**config.mk**
```make
export PLATFORM = asap7
export DESIGN_NAME = layer_pass_scheduler_flat
export DESIGN_NICKNAME = d
export VERILOG_FILES = /design/src/rtl/layer_pass_scheduler_if.sv /design/src/rtl/layer_pass_scheduler.sv /design/src/flat_wrapper.sv
export SDC_FILE = /design/constraint.sdc
export NUM_CORES = 1
export LEC_CHECK = 0
export BUFFER_PORTS_ARGS = -buffer_cell BUFx3_ASAP7_75t_R
export CAP_MARGIN = 30
export CORE_UTILIZATION = 60
export CORNER = BC
export CTS_BUF_LIST = BUFx4_ASAP7_75t_R BUFx8_ASAP7_75t_R
export DETAILED_ROUTE_END_ITERATION = 8
export PLACE_DENSITY = 0.85
export SLEW_MARGIN = 0
export SYNTH_ARGS = -nofsm -noshare
export SYNTH_HDL_FRONTEND = slang
export SYNTH_SLANG_ARGS = --single-unit
```
**constraint.sdc**
```tcl
# times in ps, capacitances in fF
create_clock -name clk -period 2990 [get_ports clk]
set_clock_uncertainty 5 [all_clocks]
set_input_delay 598 -clock clk [delete_from_list [all_inputs] [get_ports clk]]
set_output_delay 598 -clock clk [all_outputs]
set_load 1 [all_outputs]
```
**src/rtl/layer_pass_scheduler_if.sv**
```systemverilog
// Bundle between the layer pass scheduler and its surroundings: layer config
// and start request in, per-pass addresses, indices and status out.
interface layer_pass_scheduler_if #(
  parameter int unsigned TILE_BITS = 8
);
  localparam int unsigned ADDR_W = 32;

  logic                 layer_start;
  logic [ADDR_W-1:0]    layer_op_config;
  logic [TILE_BITS-1:0] num_c_tiles;
  logic [TILE_BITS-1:0] num_m_tiles;
  logic [ADDR_W-1:0]    filter_base;
  logic [ADDR_W-1:0]    ifmap_base;
  logic [ADDR_W-1:0]    bias_base;
  logic [ADDR_W-1:0]    opsum_base;
  logic [ADDR_W-1:0]    filter_pass_bytes;
  logic [ADDR_W-1:0]    ifmap_tile_bytes;
  logic [ADDR_W-1:0]    bias_tile_bytes;
  logic [ADDR_W-1:0]    opsum_tile_bytes;
  logic                 pass_done;

  logic [ADDR_W-1:0]    op_config;
  logic                 bias_ipsum_sel;
  logic [ADDR_W-1:0]    filter_baseaddr;
  logic [ADDR_W-1:0]    ifmap_baseaddr;
  logic [ADDR_W-1:0]    bias_baseaddr;
  logic [ADDR_W-1:0]    opsum_baseaddr;
  logic [TILE_BITS-1:0] c_idx;
  logic [TILE_BITS-1:0] m_idx;
  logic                 busy;
  logic                 layer_done;

  modport slave (
    input  layer_start, layer_op_config, num_c_tiles, num_m_tiles,
           filter_base, ifmap_base, bias_base, opsum_base,
           filter_pass_bytes, ifmap_tile_bytes, bias_tile_bytes, opsum_tile_bytes,
           pass_done,
    output op_config, bias_ipsum_sel, filter_baseaddr, ifmap_baseaddr,
           bias_baseaddr, opsum_baseaddr, c_idx, m_idx, busy, layer_done
  );

  modport master (
    output layer_start, layer_op_config, num_c_tiles, num_m_tiles,
           filter_base, ifmap_base, bias_base, opsum_base,
           filter_pass_bytes, ifmap_tile_bytes, bias_tile_bytes, opsum_tile_bytes,
           pass_done,
    input  op_config, bias_ipsum_sel, filter_baseaddr, ifmap_baseaddr,
           bias_baseaddr, opsum_baseaddr, c_idx, m_idx, busy, layer_done
  );
endinterface

```
**src/rtl/layer_pass_scheduler.sv**
```systemverilog
// Walks a layer as m-tile (outer) x c-tile (inner) passes, presenting per-pass
// addresses to the pass controller and issuing one start per pass.
module layer_pass_scheduler #(
  parameter int unsigned TILE_BITS = 8
) (
  input  logic                   clk,
  input  logic                   rst,
  layer_pass_scheduler_if.slave  bus
);
  localparam int unsigned ADDR_W = 32;
  localparam int unsigned CFG_W  = 31;

  typedef enum logic [2:0] {IDLE, ISSUE, WAIT, NEXT, DONE} state_t;

  state_t               state_q, state_d;
  logic [CFG_W-1:0]     cfg_q, cfg_d;
  logic [TILE_BITS-1:0] num_c_q, num_c_d, num_m_q, num_m_d;
  logic [ADDR_W-1:0]    ifmap_base_q, ifmap_base_d;
  logic [ADDR_W-1:0]    fpb_q, fpb_d, itb_q, itb_d, btb_q, btb_d, otb_q, otb_d;
  logic [ADDR_W-1:0]    filter_q, filter_d, ifmap_q, ifmap_d;
  logic [ADDR_W-1:0]    bias_q, bias_d, opsum_q, opsum_d;
  logic [TILE_BITS-1:0] c_q, c_d, m_q, m_d;
  logic                 sel_q, sel_d, issue_q, issue_d;
  logic                 busy_q, busy_d, done_q, done_d;

  always_ff @(posedge clk or posedge rst) begin
    if (rst) state_q <= IDLE;
    else     state_q <= state_d;
  end

  // Next state plus next value of every registered output and latched config.
  always_comb begin
    state_d      = state_q;
    cfg_d        = cfg_q;
    num_c_d      = num_c_q;
    num_m_d      = num_m_q;
    ifmap_base_d = ifmap_base_q;
    fpb_d        = fpb_q;
    itb_d        = itb_q;
    btb_d        = btb_q;
    otb_d        = otb_q;
    filter_d     = filter_q;
    ifmap_d      = ifmap_q;
    bias_d       = bias_q;
    opsum_d      = opsum_q;
    c_d          = c_q;
    m_d          = m_q;

    case (state_q)
      IDLE: begin
        if (bus.layer_start) begin
          cfg_d        = bus.layer_op_config[ADDR_W-1:1];
          num_c_d      = bus.num_c_tiles;
          num_m_d      = bus.num_m_tiles;
          ifmap_base_d = bus.ifmap_base;
          fpb_d        = bus.filter_pass_bytes;
          itb_d        = bus.ifmap_tile_bytes;
          btb_d        = bus.bias_tile_bytes;
          otb_d        = bus.opsum_tile_bytes;
          filter_d     = bus.filter_base;
          ifmap_d      = bus.ifmap_base;
          bias_d       = bus.bias_base;
          opsum_d      = bus.opsum_base;
          c_d          = '0;
          m_d          = '0;
          state_d      = (bus.num_c_tiles == '0 || bus.num_m_tiles == '0) ? DONE : ISSUE;
        end
      end
      ISSUE: state_d = WAIT;
      WAIT:  if (bus.pass_done) state_d = NEXT;
      NEXT: begin
        if (c_q != TILE_BITS'(num_c_q - TILE_BITS'(1))) begin
          c_d      = TILE_BITS'(c_q + TILE_BITS'(1));
          filter_d = filter_q + fpb_q;
          ifmap_d  = ifmap_q + itb_q;
          state_d  = ISSUE;
        end else if (m_q != TILE_BITS'(num_m_q - TILE_BITS'(1))) begin
          c_d      = '0;
          m_d      = TILE_BITS'(m_q + TILE_BITS'(1));
          filter_d = filter_q + fpb_q;
          ifmap_d  = ifmap_base_q;
          bias_d   = bias_q + btb_q;
          opsum_d  = opsum_q + otb_q;
          state_d  = ISSUE;
        end else begin
          state_d  = DONE;
        end
      end
      DONE:    state_d = IDLE;
      default: state_d = IDLE;
    endcase

    sel_d   = (c_d == '0);
    issue_d = (state_d == ISSUE);
    busy_d  = (state_d != IDLE);
    done_d  = (state_d == DONE);
  end

  always_ff @(posedge clk or posedge rst) begin
    if (rst) begin
      cfg_q        <= '0;
      num_c_q      <= '0;
      num_m_q      <= '0;
      ifmap_base_q <= '0;
      fpb_q        <= '0;
      itb_q        <= '0;
      btb_q        <= '0;
      otb_q        <= '0;
      filter_q     <= '0;
      ifmap_q      <= '0;
      bias_q       <= '0;
      opsum_q      <= '0;
      c_q          <= '0;
      m_q          <= '0;
      sel_q        <= 1'b1;
      issue_q      <= 1'b0;
      busy_q       <= 1'b0;
      done_q       <= 1'b0;
    end else begin
      cfg_q        <= cfg_d;
      num_c_q      <= num_c_d;
      num_m_q      <= num_m_d;
      ifmap_base_q <= ifmap_base_d;
      fpb_q        <= fpb_d;
      itb_q        <= itb_d;
      btb_q        <= btb_d;
      otb_q        <= otb_d;
      filter_q     <= filter_d;
      ifmap_q      <= ifmap_d;
      bias_q       <= bias_d;
      opsum_q      <= opsum_d;
      c_q          <= c_d;
      m_q          <= m_d;
      sel_q        <= sel_d;
      issue_q      <= issue_d;
      busy_q       <= busy_d;
      done_q       <= done_d;
    end
  end

  assign bus.op_config       = {cfg_q, issue_q};
  assign bus.bias_ipsum_sel  = sel_q;
  assign bus.filter_baseaddr = filter_q;
  assign bus.ifmap_baseaddr  = ifmap_q;
  assign bus.bias_baseaddr   = bias_q;
  assign bus.opsum_baseaddr  = opsum_q;
  assign bus.c_idx           = c_q;
  assign bus.m_idx           = m_q;
  assign bus.busy            = busy_q;
  assign bus.layer_done      = done_q;
endmodule

```
**src/flat_wrapper.sv**
```systemverilog
// flat-port wrapper written by rule: the top's interface ports become plain ports
module layer_pass_scheduler_flat 
#(
  parameter int unsigned TILE_BITS = 8
)
  (clk, rst, bus_layer_start, bus_layer_op_config, bus_num_c_tiles, bus_num_m_tiles, bus_filter_base, bus_ifmap_base, bus_bias_base, bus_opsum_base, bus_filter_pass_bytes, bus_ifmap_tile_bytes, bus_bias_tile_bytes, bus_opsum_tile_bytes, bus_pass_done, bus_op_config, bus_bias_ipsum_sel, bus_filter_baseaddr, bus_ifmap_baseaddr, bus_bias_baseaddr, bus_opsum_baseaddr, bus_c_idx, bus_m_idx, bus_busy, bus_layer_done);
  layer_pass_scheduler_if #(.TILE_BITS(TILE_BITS)) bus_i ();
  input  logic clk;
  input  logic rst;
  input wire logic [$bits(bus_i.layer_start)-1:0] bus_layer_start;
  input wire logic [$bits(bus_i.layer_op_config)-1:0] bus_layer_op_config;
  input wire logic [$bits(bus_i.num_c_tiles)-1:0] bus_num_c_tiles;
  input wire logic [$bits(bus_i.num_m_tiles)-1:0] bus_num_m_tiles;
  input wire logic [$bits(bus_i.filter_base)-1:0] bus_filter_base;
  input wire logic [$bits(bus_i.ifmap_base)-1:0] bus_ifmap_base;
  input wire logic [$bits(bus_i.bias_base)-1:0] bus_bias_base;
  input wire logic [$bits(bus_i.opsum_base)-1:0] bus_opsum_base;
  input wire logic [$bits(bus_i.filter_pass_bytes)-1:0] bus_filter_pass_bytes;
  input wire logic [$bits(bus_i.ifmap_tile_bytes)-1:0] bus_ifmap_tile_bytes;
  input wire logic [$bits(bus_i.bias_tile_bytes)-1:0] bus_bias_tile_bytes;
  input wire logic [$bits(bus_i.opsum_tile_bytes)-1:0] bus_opsum_tile_bytes;
  input wire logic [$bits(bus_i.pass_done)-1:0] bus_pass_done;
  output wire logic [$bits(bus_i.op_config)-1:0] bus_op_config;
  output wire logic [$bits(bus_i.bias_ipsum_sel)-1:0] bus_bias_ipsum_sel;
  output wire logic [$bits(bus_i.filter_baseaddr)-1:0] bus_filter_baseaddr;
  output wire logic [$bits(bus_i.ifmap_baseaddr)-1:0] bus_ifmap_baseaddr;
  output wire logic [$bits(bus_i.bias_baseaddr)-1:0] bus_bias_baseaddr;
  output wire logic [$bits(bus_i.opsum_baseaddr)-1:0] bus_opsum_baseaddr;
  output wire logic [$bits(bus_i.c_idx)-1:0] bus_c_idx;
  output wire logic [$bits(bus_i.m_idx)-1:0] bus_m_idx;
  output wire logic [$bits(bus_i.busy)-1:0] bus_busy;
  output wire logic [$bits(bus_i.layer_done)-1:0] bus_layer_done;
  assign bus_i.layer_start = bus_layer_start;
  assign bus_i.layer_op_config = bus_layer_op_config;
  assign bus_i.num_c_tiles = bus_num_c_tiles;
  assign bus_i.num_m_tiles = bus_num_m_tiles;
  assign bus_i.filter_base = bus_filter_base;
  assign bus_i.ifmap_base = bus_ifmap_base;
  assign bus_i.bias_base = bus_bias_base;
  assign bus_i.opsum_base = bus_opsum_base;
  assign bus_i.filter_pass_bytes = bus_filter_pass_bytes;
  assign bus_i.ifmap_tile_bytes = bus_ifmap_tile_bytes;
  assign bus_i.bias_tile_bytes = bus_bias_tile_bytes;
  assign bus_i.opsum_tile_bytes = bus_opsum_tile_bytes;
  assign bus_i.pass_done = bus_pass_done;
  assign bus_op_config = bus_i.op_config;
  assign bus_bias_ipsum_sel = bus_i.bias_ipsum_sel;
  assign bus_filter_baseaddr = bus_i.filter_baseaddr;
  assign bus_ifmap_baseaddr = bus_i.ifmap_baseaddr;
  assign bus_bias_baseaddr = bus_i.bias_baseaddr;
  assign bus_opsum_baseaddr = bus_i.opsum_baseaddr;
  assign bus_c_idx = bus_i.c_idx;
  assign bus_m_idx = bus_i.m_idx;
  assign bus_busy = bus_i.busy;
  assign bus_layer_done = bus_i.layer_done;
  layer_pass_scheduler #(.TILE_BITS(TILE_BITS)) u_core (.clk(clk), .rst(rst), .bus(bus_i));
endmodule
```
==> out/metrics.cfg, run 1 <==
[yosys]
synthTopCellsByArea=DFFASRHQNx1 (35%), OA21x2 (8.7%), NAND2x1 (6.4%)
ys_seq_elements=357
synthCells=2843
ys_seq_area_share_pct=35.13
synth_area_per_cell_um2=0.1355
synth_top_area_share_pct=35.13
yosys_warnings=1
syn_area_um2=385.2
synth_cell_types=42
yosysTopAreaCell=DFFASRHQNx1

[final_layout]
final_common_cell=BUFx3
nNetsFinal=3855
antenna_cells=0
postLayoutCellArea_um2=449.7
area_delta_synth_final_pct=16.73
drive_gt1_share_pct=45.08
layout_common_cells=BUFx3 (493), DFFASRHQNx1 (357), TIEHIx1 (357)
n_fill_cell=3157

[hold_path]
hold_path.class=flop to flop

[route]
finalWirelength_um=9155
dr_total_vias=29340
first_pass_iters=4
ant_nets=0
avgRoutedWirePerCell_um=2.405
drcViolationCount=0
viasPerCell=7.706
first_iter_violations=743

[global_route]
top_usage_layer=M2
grt_start_max_net_pins=130
m3_usage_pct=30.69
overflow=0
grt_pass1_vias=27010
grt_first_pass_wirelength_um=13990
grtUsageTotal_pct=14.35
use_m2_pct=31.70
gr-usage-m4_pct=3.960

[die]
dieArea_um2=747.4
ios=487
core_area_um2=634.6
start_util_pct=60.71
die_h_um=27.34
die-width_um=27.34
rows=93

[power_and_ir_drop]
p_clk_share_pct=8.8
powerDensity_nw_per_um2=4161
p_comb_share_pct=67.1
cell_internal_pwr_w=0.001124
power_switching_w=0.0007471
peakVddDrop_uv=1168
seqPwrFrac_pct=24.1
sw_frac_of_total_pct=39.93
p_leak_nw=264.9

[sta]
final.period_utilization_pct=30.28
relSlewSlack_pct=5.102
min_period_ps=905.5
finalMaxSlewViolations=0
fmaxAchievable_mhz=1104
rsz0062_at_grt=no
hold_violations=0
tns_ps=0
setup_viol=0
worst_slew_pin_slew_ps=303.7

[clock_network]
post_cts_resized=0
cts_setup_buffers=0
cts_tree=done
clkLatencyLatePin_ps=66
hold_buffers=0
clock_sinks=357
clock_path_buffers=3
cts-root-buf=BUFx8
cts.htree.levels=2
path_clk_slew_ps=12
cts_buffers=43

[worst_setup_path]
path_max_fanout=113
arrival_ps=950
startpoint_type=primary input
worstPathRequired_ps=3035
end_kind=flop
crit_type=primary input to flop

[status]
status=finished clean

[placed_design]
gp_routability_congestion=0.5998
port_buffers=485
place_area_um2=437.6
dp_hpwl_um=6747

[run]
maxCapViolCount=0

through the flow:
stage	hold slack (ps)	worst slack (ps)	cells	total power, W	utilization (%)
after floorplan	31.53	1467	3199	0.001539	-
after global placement	32.56	2061	3728	0.001671	68.85
after detailed placement	33.26	2055	3730	0.001691	68.95
after CTS	33.54	2123	3806	0.001859	70.81
after global routing	34.55	2091	3807	0.001925	70.86
final	33.70	2084	3807	0.001871	70.86
cell families (layout without fill, tap and decap cells):
logic type | count (synthesis) | in the layout | share of synthesized area (%)
AND/OR/NAND/NOR | 842 | 842 | 19.62
XOR/XNOR | 242 | 242 | 10.08
AO/OA/AOI/OAI | 820 | 820 | 24.12
other | 1 | 357 | 0.01135
adder cells (fa/ha/maj) | 124 | 124 | 4.299
flip-flops | 357 | 357 | 35.13
buffers and inverters | 457 | 832 | 6.737
flip-flops by register name, summed over array words and instances (netlist names), 2 cells and up:
register	cells
u_core.num_m_q	8
u_core.itb_q	32
u_core.btb_q	32
u_core.ifmap_base_q	32
u_core.cfg_q	31
u_core.bus.bias_baseaddr	32
u_core.bus.filter_baseaddr	32
u_core.num_c_q	8
u_core.otb_q	32
u_core.bus.opsum_baseaddr	32
u_core.state_q	2
u_core.fpb_q	32
u_core.bus.m_idx	8
u_core.bus.ifmap_baseaddr	32
u_core.bus.c_idx	8
metal layers:
metal | wire, µm | vias up
M1 | - | 10650
M7 | 0 | -
M3 | 4624 | 2240
M4 | 1266 | 372
M6 | 1 | 0
M2 | 2845 | 16070
M5 | 417 | 2
cell usage after synthesis:
library cell and number:
NAND3x1 6, OA22x2 22, OR5x1 7, OR2x2 143, INVx2 1, INVx1 255
AO221x1 13, AO32x1 5, OA222x2 1, AND2x2 96, OAI22x1 28, BUFx3 3
AND5x1 2, AO31x2 5, BUFx2 197, NOR2x1 53, OA31x2 12, AOI21x1 38
AOI22x1 31, DFFASRHQNx1 357, NAND2x1 280, OA211x2 48, BUFx4f 1, XNOR2x1 1
AO22x1 28, AO21x1 165, XNOR2x2 103, OAI21x1 76, AOI221x1 2, AND4x1 27
FAx1 4, OA21x2 328, AOI211x1 7, MAJx2 120, OA221x2 3, AO211x2 8
OR4x1 28, XOR2x2 138, AND3x1 104, NOR3x1 6, OR3x1 90, TIEHIx1 1
power groups by stage:
stage	clock [W]	sequential, W	combinational [W]
finish	0.000164	0.000451	0.00126
global route	0.000171	0.000458	0.00130
CTS	0.000165	0.000449	0.00125
detailed placement	0	0.000452	0.00124
global placement	0	0.000449	0.00122
floorplan	0	0.000407	0.00113
path summary, 6_finish.rpt:
| check | start | end | slack, ps | cells after the start |
|---|---|---|---|---|
| min in group asynchronous | rst | u_core.bus.opsum_baseaddr[16] | 537 | 2 |
| worst max register to register | u_core.num_c_q[2] | u_core.bus.bias_baseaddr[3] | 2458 | 10 |
| worst min register to register | u_core.bus.filter_baseaddr[31] | u_core.bus.filter_baseaddr[31] | 34 | 1 |
| max in group asynchronous | rst | u_core.cfg_q[19] | 2221 | 4 |
| worst min-delay path | u_core.bus.filter_baseaddr[31] | u_core.bus.filter_baseaddr[31] | 34 | 1 |
| worst max-delay path | bus_layer_start | u_core.fpb_q[15] | 2084 | 7 |
critical path: stages:
cell	delay, ps
BUFx3	10
INVx1	5
OR4x2	64
BUFx6f	46
BUFx6f	48
NAND2x1	36
OA21x2	21
final cells by class:
type / instances / area, µm² / area share (%)
Clock inverter: 4 / 0.2333 / 0.05188
Multi-Input combinational cell: 2028 / 224.2 / 49.86
Timing Repair Buffer: 500 / 44.67 / 9.934
Inverter: 256 / 11.24 / 2.500
Sequential cell: 357 / 135.3 / 30.09
Tap cell: 233 / 6.794 / 1.511
Clock buffer: 72 / 11.58 / 2.574
Tie cell: 357 / 15.62 / 3.472
Note: power is estimated with default switching activity, not from simulation.
==> run 2: changes to the inputs <==
--- a/config.mk
+++ b/config.mk
@@ -7,11 +7,11 @@
 export LEC_CHECK = 0
 export BUFFER_PORTS_ARGS = -buffer_cell BUFx3_ASAP7_75t_R
 export CAP_MARGIN = 30
-export CORE_UTILIZATION = 60
+export CORE_UTILIZATION = 54
 export CORNER = BC
 export CTS_BUF_LIST = BUFx4_ASAP7_75t_R BUFx8_ASAP7_75t_R
 export DETAILED_ROUTE_END_ITERATION = 8
-export PLACE_DENSITY = 0.85
+export PLACE_DENSITY = 0.81
 export SLEW_MARGIN = 0
 export SYNTH_ARGS = -nofsm -noshare
 export SYNTH_HDL_FRONTEND = slang
==> constraint.sdc (replaced) <==
# times in ps, capacitances in fF
create_clock -name clk -period 830 [get_ports clk]
set_clock_uncertainty 5 [all_clocks]
set_input_delay 166 -clock clk [delete_from_list [all_inputs] [get_ports clk]]
set_output_delay 166 -clock clk [all_outputs]
set_load 1 [all_outputs]
==> run 2 against run 1 <==
  * First-iteration DRC count decreased by 22%
  * Combinational power increased to 3.6 times the previous value
  * Largest cell class unchanged
  * Critical path depth increased by 2
  * Die area increased by 10%
  * Core utilization decreased by 7.0 points
  * Global-route usage decreased by 1.5 points
  * Clock power increased to 3.6 times the previous value
  * Register-to-register slack got worse by 2100 ps
  * Total power increased to 3.6 times the previous value
  * Non-clock buffer count increased by 1
  * Worst setup slack got worse by 1800 ps
==> out/metrics.cfg, run 2 (same netlist as run 1, synthesis figures left out) <==
[status]
status=finished clean  ; unchanged

[die]
core_area_um2=705.8  ; was 634.6 µm²
die_h_um=28.71  ; was 27.34 µm
start_util_pct=54.58  ; was 60.71%
ios=487  ; unchanged
rows=98  ; was 93
die-width_um=28.71  ; was 27.34 µm
dieArea_um2=824.2  ; was 747.4 µm²

[power_and_ir_drop]
cell_internal_pwr_w=0.004033  ; was 0.001124 W
p_comb_share_pct=66.9  ; was 67.1%
powerDensity_nw_per_um2=14870  ; was 4161 nW/µm²
p_clk_share_pct=8.9  ; was 8.8%
peakVddDrop_uv=5653  ; was 1168 µV
p_total_w=0.006703  ; was 0.001871 W
power_switching_w=0.002669  ; was 0.0007471 W
seqPwrFrac_pct=24.2  ; was 24.1%
p_leak_nw=265.1  ; was 264.9 nW
sw_frac_of_total_pct=39.82  ; was 39.93%

[global_route]
grt_start_max_net_pins=120  ; was 130
grt_first_pass_wirelength_um=13810  ; was 13990 µm
grt_pass1_vias=25900  ; was 27010
overflow=0  ; unchanged
grtUsageTotal_pct=12.80  ; was 14.35%

[run]
maxCapViolCount=0  ; unchanged

[final_layout]
nNetsFinal=3858  ; was 3855
n_fill_cell=3792  ; was 3157
postLayoutCellArea_um2=450.7  ; was 449.7 µm²
layout_common_cells=BUFx3 (491), DFFASRHQNx1 (357), TIEHIx1 (357)  ; was BUFx3 (493), DFFASRHQNx1 (357), TIEHIx1 (357)
drive_gt1_share_pct=45.17  ; was 45.08%
final_common_cell=BUFx3  ; unchanged
area_delta_synth_final_pct=16.98  ; was 16.73%
antenna_cells=0  ; unchanged

[worst_setup_path]
startpoint_type=flop  ; was primary input
critical_path.n_buffers_inverters=0  ; was 4
path_max_fanout=41  ; was 113
critPathTopFamily=simple AND/OR/NAND/NOR gates  ; was buffers and inverters
critPathMaxStageDelay_ps=85  ; was 64 ps
crit_slowest_cell=OR2x2  ; was OR4x2
end_kind=flop  ; unchanged
arrival_ps=547  ; was 950 ps
cpMostUsedCell=OA211x2  ; was BUFx6f
crit_type=flop to flop  ; was primary input to flop
path_cells=AND5x1 -> AND2x2 -> XNOR2x2 -> OA211x2 -> OR3x1 -> OA21x2 -> OR2x2 -> OA211x2 -> AOI21x1  ; was BUFx3 -> INVx1 -> OR4x2 -> BUFx6f -> BUFx6f -> NAND2x1 -> OA21x2
worstPathRequired_ps=875  ; was 3035 ps

[route]
avgRoutedWirePerCell_um=2.360  ; was 2.405 µm
first_pass_iters=4  ; unchanged
first_iter_violations=576  ; was 743
finalWirelength_um=9030  ; was 9155 µm
dr_total_vias=28770  ; was 29340
drcViolationCount=0  ; unchanged
ant_nets=0  ; unchanged
viasPerCell=7.518  ; was 7.706

[clock_network]
cts_tree=done  ; unchanged
hold_buffers=0  ; unchanged
post_cts_resized=0  ; unchanged
cts-root-buf=BUFx8  ; unchanged
cts_buffers=45  ; was 43
clkLatencyLatePin_ps=67  ; was 66 ps
clock_path_buffers=3  ; unchanged
cts_setup_buffers=0  ; unchanged
cts.htree.levels=2  ; unchanged
path_clk_slew_ps=12  ; about the same
clock_sinks=357  ; unchanged

[placed_design]
port_buffers=485  ; unchanged
gp_routability_congestion=0.5859  ; was 0.5998
dp_hpwl_um=6579  ; was 6747 µm
place_area_um2=437.8  ; was 437.6 µm²
place_ws_ps=311.6  ; was 2055 ps

[sta]
finalMaxSlewViolations=0  ; unchanged
worst_slew_pin_slew_ps=292.0  ; was 303.7 ps
hold_violations=0  ; unchanged
rsz0062_at_grt=no  ; unchanged
fin_ws_ps=328.1  ; was 2084 ps
relSlewSlack_pct=8.760  ; was 5.102%
final.period_utilization_pct=60.47
fmaxAchievable_mhz=1992
setup_viol=0  ; unchanged
tns_ps=0  ; unchanged
min_period_ps=501.9

[hold_path]
hold_path.class=flop to flop  ; unchanged

## run 2: cell types whose count changed in the layout (fill, tap and decap cells not counted), moves of 2 or more
cell    previous run  this run
INVx2              5         8
BUFx3            493       491
BUFx6f             4         6
INVx4              0         2
BUFx8             58        56
## run 2: final timing paths
check	start	end	slack, ps	cells after the start
worst max-delay path	u_core.num_c_q[2]	u_core.bus.filter_baseaddr[3]	328	9
worst min-delay path	u_core.bus.filter_baseaddr[31]	u_core.bus.filter_baseaddr[31]	34	1
worst max register to register	u_core.num_c_q[2]	u_core.bus.filter_baseaddr[3]	328	9
worst min register to register	u_core.bus.filter_baseaddr[31]	u_core.bus.filter_baseaddr[31]	34	1
max in group asynchronous	rst	u_core.fpb_q[12]	549	3
min in group asynchronous	rst	u_core.otb_q[15]	115	2
## run 2: final cells by class
class | instances | area (µm²) | area share (%)
Clock buffer | 71 | 11.33 | 2.514
Clock inverter | 10 | 0.6561 | 0.1456
Inverter | 256 | 11.28 | 2.504
Multi-Input combinational cell | 2028 | 224.2 | 49.75
Sequential cell | 357 | 135.3 | 30.03
Tap cell | 246 | 7.173 | 1.592
Tie cell | 357 | 15.62 | 3.465
Timing Repair Buffer | 501 | 45.05 | 9.997
## run 2: power groups by stage
stage	logic [W]	clock network, W	registers (W)
floorplan	0.00407	0	0.00145
global placement	0.00443	0	0.00162
detailed placement	0.00446	0	0.00163
CTS	0.00447	0.000601	0.00162
global route	0.00466	0.000624	0.00165
finish	0.00449	0.000596	0.00162
## run 2: stage by stage
stage	utilization, %	hold WS, ps	cells
finish	63.85	33.51	3826
global route	63.85	34.49	3826
CTS	63.72	33.48	3823
detailed placement	62.02	33.21	3742
global placement	61.98	32.78	3741
floorplan	-	31.53	3199
## run 2: routing by layer
metal  GRT usage [%]  routed length (µm)  up-vias  part of all wire, %
M4             4.338                1130      391                   13
M3             25.19                4243     1875                   47
M5             4.559                 541        8                  6.0
M2             29.08                3113    15820                   34
M7                 0                   0        -                    0
M1                 -                   -    10660                    -
M6                 0                   1        6                0.011
==> run 3: changes to the inputs <==
--- a/config.mk
+++ b/config.mk
@@ -5,13 +5,14 @@
 export SDC_FILE = /design/constraint.sdc
 export NUM_CORES = 1
 export LEC_CHECK = 0
+export ABC_AREA = 1
 export BUFFER_PORTS_ARGS = -buffer_cell BUFx3_ASAP7_75t_R
 export CAP_MARGIN = 30
-export CORE_UTILIZATION = 54
+export CORE_UTILIZATION = 59
 export CORNER = BC
 export CTS_BUF_LIST = BUFx4_ASAP7_75t_R BUFx8_ASAP7_75t_R
 export DETAILED_ROUTE_END_ITERATION = 8
-export PLACE_DENSITY = 0.81
+export PLACE_DENSITY = 0.84
 export SLEW_MARGIN = 0
 export SYNTH_ARGS = -nofsm -noshare
 export SYNTH_HDL_FRONTEND = slang
==> constraint.sdc (replaced) <==
# times in ps, capacitances in fF
create_clock -name clk -period 505 [get_ports clk]
set_clock_uncertainty 5 [all_clocks]
set_input_delay 101 -clock clk [delete_from_list [all_inputs] [get_ports clk]]
set_output_delay 101 -clock clk [all_outputs]
set_load 1 [all_outputs]
==> run 3 against run 2 <==
  * Design area rose by 2.5%
  * Sequential share of layout area fell by 0.72 points
  * First-iteration DRC count down 8.7%
  * Final cell count up 8.5%
  * Combinational power rose by 70%
  * Fmax up 19%
  * Register-to-register slack got worse by 240 ps
  * Die area shrank 6.8%
  * Synthesized cell count rose by 8.3%
  * Critical endpoint is now u_core.bus.filter_baseaddr[20]
==> out/metrics.cfg, run 3 <==
[final_layout]
layout_common_cells=NOR2x1 (522), BUFx3 (497), AO21x1 (486)  ; was BUFx3 (491), DFFASRHQNx1 (357), TIEHIx1 (357)
nNetsFinal=4195  ; was 3858
postLayoutCellArea_um2=461.8  ; was 450.7 µm²
drive_gt1_share_pct=28.13  ; was 45.17%
antenna_cells=0  ; unchanged
fin_util_pct=70.93  ; was 63.85%
area_delta_synth_final_pct=18.33  ; was 16.98%
final_common_cell=NOR2x1  ; was BUFx3

[sta]
hold_violations=0  ; unchanged
min_period_ps=420.1  ; was 501.9 ps
fmaxAchievable_mhz=2380  ; was 1992 MHz
relSlewSlack_pct=0.6524  ; was 8.760%
rsz0062_at_grt=no  ; unchanged
finalMaxSlewViolations=0  ; unchanged
final.period_utilization_pct=83.18  ; was 60.47%
tns_ps=0  ; unchanged
setup_viol=0  ; unchanged
worst_slew_pin_slew_ps=317.9  ; was 292.0 ps

[power_and_ir_drop]
seqPwrFrac_pct=22.6  ; was 24.2%
power_switching_w=0.005014  ; was 0.002669 W
peakVddDrop_uv=9038  ; was 5653 µV
p_leak_nw=249.0  ; was 265.1 nW
p_clk_share_pct=8.4  ; was 8.9%
cell_internal_pwr_w=0.006069  ; was 0.004033 W
p_comb_share_pct=69.0  ; was 66.9%
powerDensity_nw_per_um2=24000  ; was 14870 nW/µm²
sw_frac_of_total_pct=45.24  ; was 39.82%
p_total_w=0.01108  ; was 0.006703 W

[placed_design]
dp_hpwl_um=7101  ; was 6579 µm
gp_routability_congestion=0.6082  ; was 0.5859
port_buffers=485  ; unchanged
place_area_um2=450.7  ; was 437.8 µm²

[clock_network]
cts_setup_buffers=0  ; unchanged
path_clk_slew_ps=11  ; was 12 ps
cts-root-buf=BUFx8  ; unchanged
cts.htree.levels=2  ; unchanged
post_cts_resized=0  ; unchanged
clkLatencyLatePin_ps=68  ; was 67 ps
cts_buffers=43  ; was 45
clock_sinks=357  ; unchanged
clock_path_buffers=3  ; unchanged
hold_buffers=0  ; unchanged
cts_tree=done  ; unchanged

[global_route]
grtUsageTotal_pct=14.02  ; was 12.80%
grt_start_max_net_pins=119  ; was 120
grt_pass1_vias=26730  ; was 25900
overflow=0  ; unchanged
grt_first_pass_wirelength_um=13990  ; was 13810 µm

[route]
dr_wl_m4_um=1143  ; was 1130 µm
drcViolationCount=0  ; unchanged
viasPerCell=7.029  ; was 7.518
dr_total_vias=29170  ; was 28770
ant_nets=0  ; unchanged
dr.max_layer_used=M7
wl_m3_um=4316  ; was 4243 µm
wl_m2_um=3117  ; was 3113 µm
first_iter_violations=526  ; was 576
finalWirelength_um=9052  ; was 9030 µm
avgRoutedWirePerCell_um=2.181  ; was 2.360 µm
first_pass_iters=4  ; unchanged

[yosys]
synthTopCellsByArea=DFFASRHQNx1 (35%), NOR2x1 (12%), AO21x1 (11%)  ; was DFFASRHQNx1 (35%), OA21x2 (8.7%), NAND2x1 (6.4%)
synth_top_area_share_pct=34.68  ; was 35.13%
ys_seq_elements=357  ; unchanged
ys_dominant_reg_cell=DFFASRHQNx1  ; unchanged
synthArstFlopShare_pct=100.0  ; unchanged
synth_cell_types=40  ; was 42
synth.most_common_cell=NOR2x1  ; was DFFASRHQNx1
syn_area_um2=390.2  ; was 385.2 µm²
synthCells=3078  ; was 2843
synth_commonest_cells=NOR2x1 (523), AO21x1 (486), INVx1 (405)  ; was DFFASRHQNx1 (357), OA21x2 (328), NAND2x1 (280)
yosysTopAreaCell=DFFASRHQNx1  ; unchanged
ys_seq_area_share_pct=34.68  ; was 35.13%
synth_area_per_cell_um2=0.1268  ; was 0.1355 µm²
yosys_warnings=1  ; unchanged

[die]
core_area_um2=651.0  ; was 705.8 µm²
ios=487  ; unchanged
dieArea_um2=768.3  ; was 824.2 µm²
die-width_um=27.72  ; was 28.71 µm
start_util_pct=59.95  ; was 54.58%
die_h_um=27.72  ; was 28.71 µm
rows=94  ; was 98

[worst_setup_path]
crit_type=flop to flop  ; unchanged
arrival_ps=463  ; was 547 ps
rrSetupSlack_ps=85  ; was 328 ps
end_kind=flop  ; unchanged
path_max_fanout=62  ; was 41
worstPathRequired_ps=548  ; was 875 ps
startpoint_type=flop  ; unchanged

[status]
status=finished clean  ; unchanged

[run]
maxCapViolCount=0  ; unchanged

[hold_path]
hold_path.class=primary input to async pin  ; was flop to flop

[run 3: cells by family (layout without fill, tap and decap cells)]
| kind of cell | after synthesis | count (layout) | share of synthesized area [%] |
|---|---|---|---|
| AOI/OAI and AO/OA | 964 | 964 | 25.63 |
| buffers and inverters | 518 | 998 | 6.759 |
| and+or+nand+nor | 990 | 990 | 22.86 |
| xor gates and xnor gates | 219 | 219 | 9.004 |
| DFF | 357 | 357 | 34.68 |
| other | 1 | 357 | 0.01121 |
| adders and majority gates | 29 | 29 | 1.050 |
[run 3: per-layer routing]
| metal | global-route usage (%) | vias up |
|---|---|---|
| M4 | 3.910 | 405 |
| M2 | 32.96 | 15700 |
| M1 | - | 11120 |
| M7 | 0.07287 | - |
| M3 | 27.98 | 1941 |
| M6 | 0 | 2 |
| M5 | 3.985 | 2 |
[run 3: worst max-delay path: stages (launching register included)]
cell and delay [ps]:
DFFASRHQNx1 54, NAND2x2 25, XOR2x2 29, XOR2x2 19, NAND2x1 10, NOR2x1 12, NAND3x2 31, INVx2 12
NAND2x2 13, NAND2x2 20, NAND2x2 18, BUFx6f 24, OAI21x1 27, OAI22x1 13
[run 3: stage by stage]
| stage | std cells | worst slack, ps | hold slack (ps) |
|---|---|---|---|
| floorplan | 3434 | 86.57 | 37.56 |
| global placement | 4073 | 127.0 | 39.38 |
| CTS | 4150 | 121.9 | 34.63 |
| finish | 4150 | 84.92 | 37.07 |
| detailed placement | 4074 | 125.2 | 40.08 |
| global route | 4150 | 104.2 | 34.51 |
[run 3: layout make-up]
class	count	area, µm²
sequential	357	135.3
multi-input combinational	2202	228.6
fill	3512	189.2
inverter	407	17.96
clock buffer	66	10.45
clock inverter	10	0.6269
timing repair buffer	515	46.28
tap	236	6.882
tie	357	15.62
[run 3: power groups by stage]
stage	sequential, W	clock [W]	combinational, W
2_1_floorplan	0.00245	0	0.00659
3_3_place_gp	0.00251	0	0.00752
3_5_place_dp	0.00252	0	0.00758
4_1_cts	0.00251	0.000931	0.00761
5_1_grt	0.00255	0.000968	0.00795
6_report	0.00251	0.000927	0.00765
[run 3: final timing paths]
path / start / to / cells past startpoint
max: u_core.num_m_q[1] / u_core.bus.filter_baseaddr[20] / 13
min: rst / u_core.ifmap_base_q[9] / 2
max reg2reg: u_core.num_m_q[1] / u_core.bus.filter_baseaddr[20] / 13
min reg2reg: u_core.bus.ifmap_baseaddr[3] / u_core.bus.ifmap_baseaddr[3] / 1
max in group asynchronous: rst / u_core.bus.bias_baseaddr[25] / 3
min in group clk: bus_layer_op_config[26] / u_core.cfg_q[25] / 2
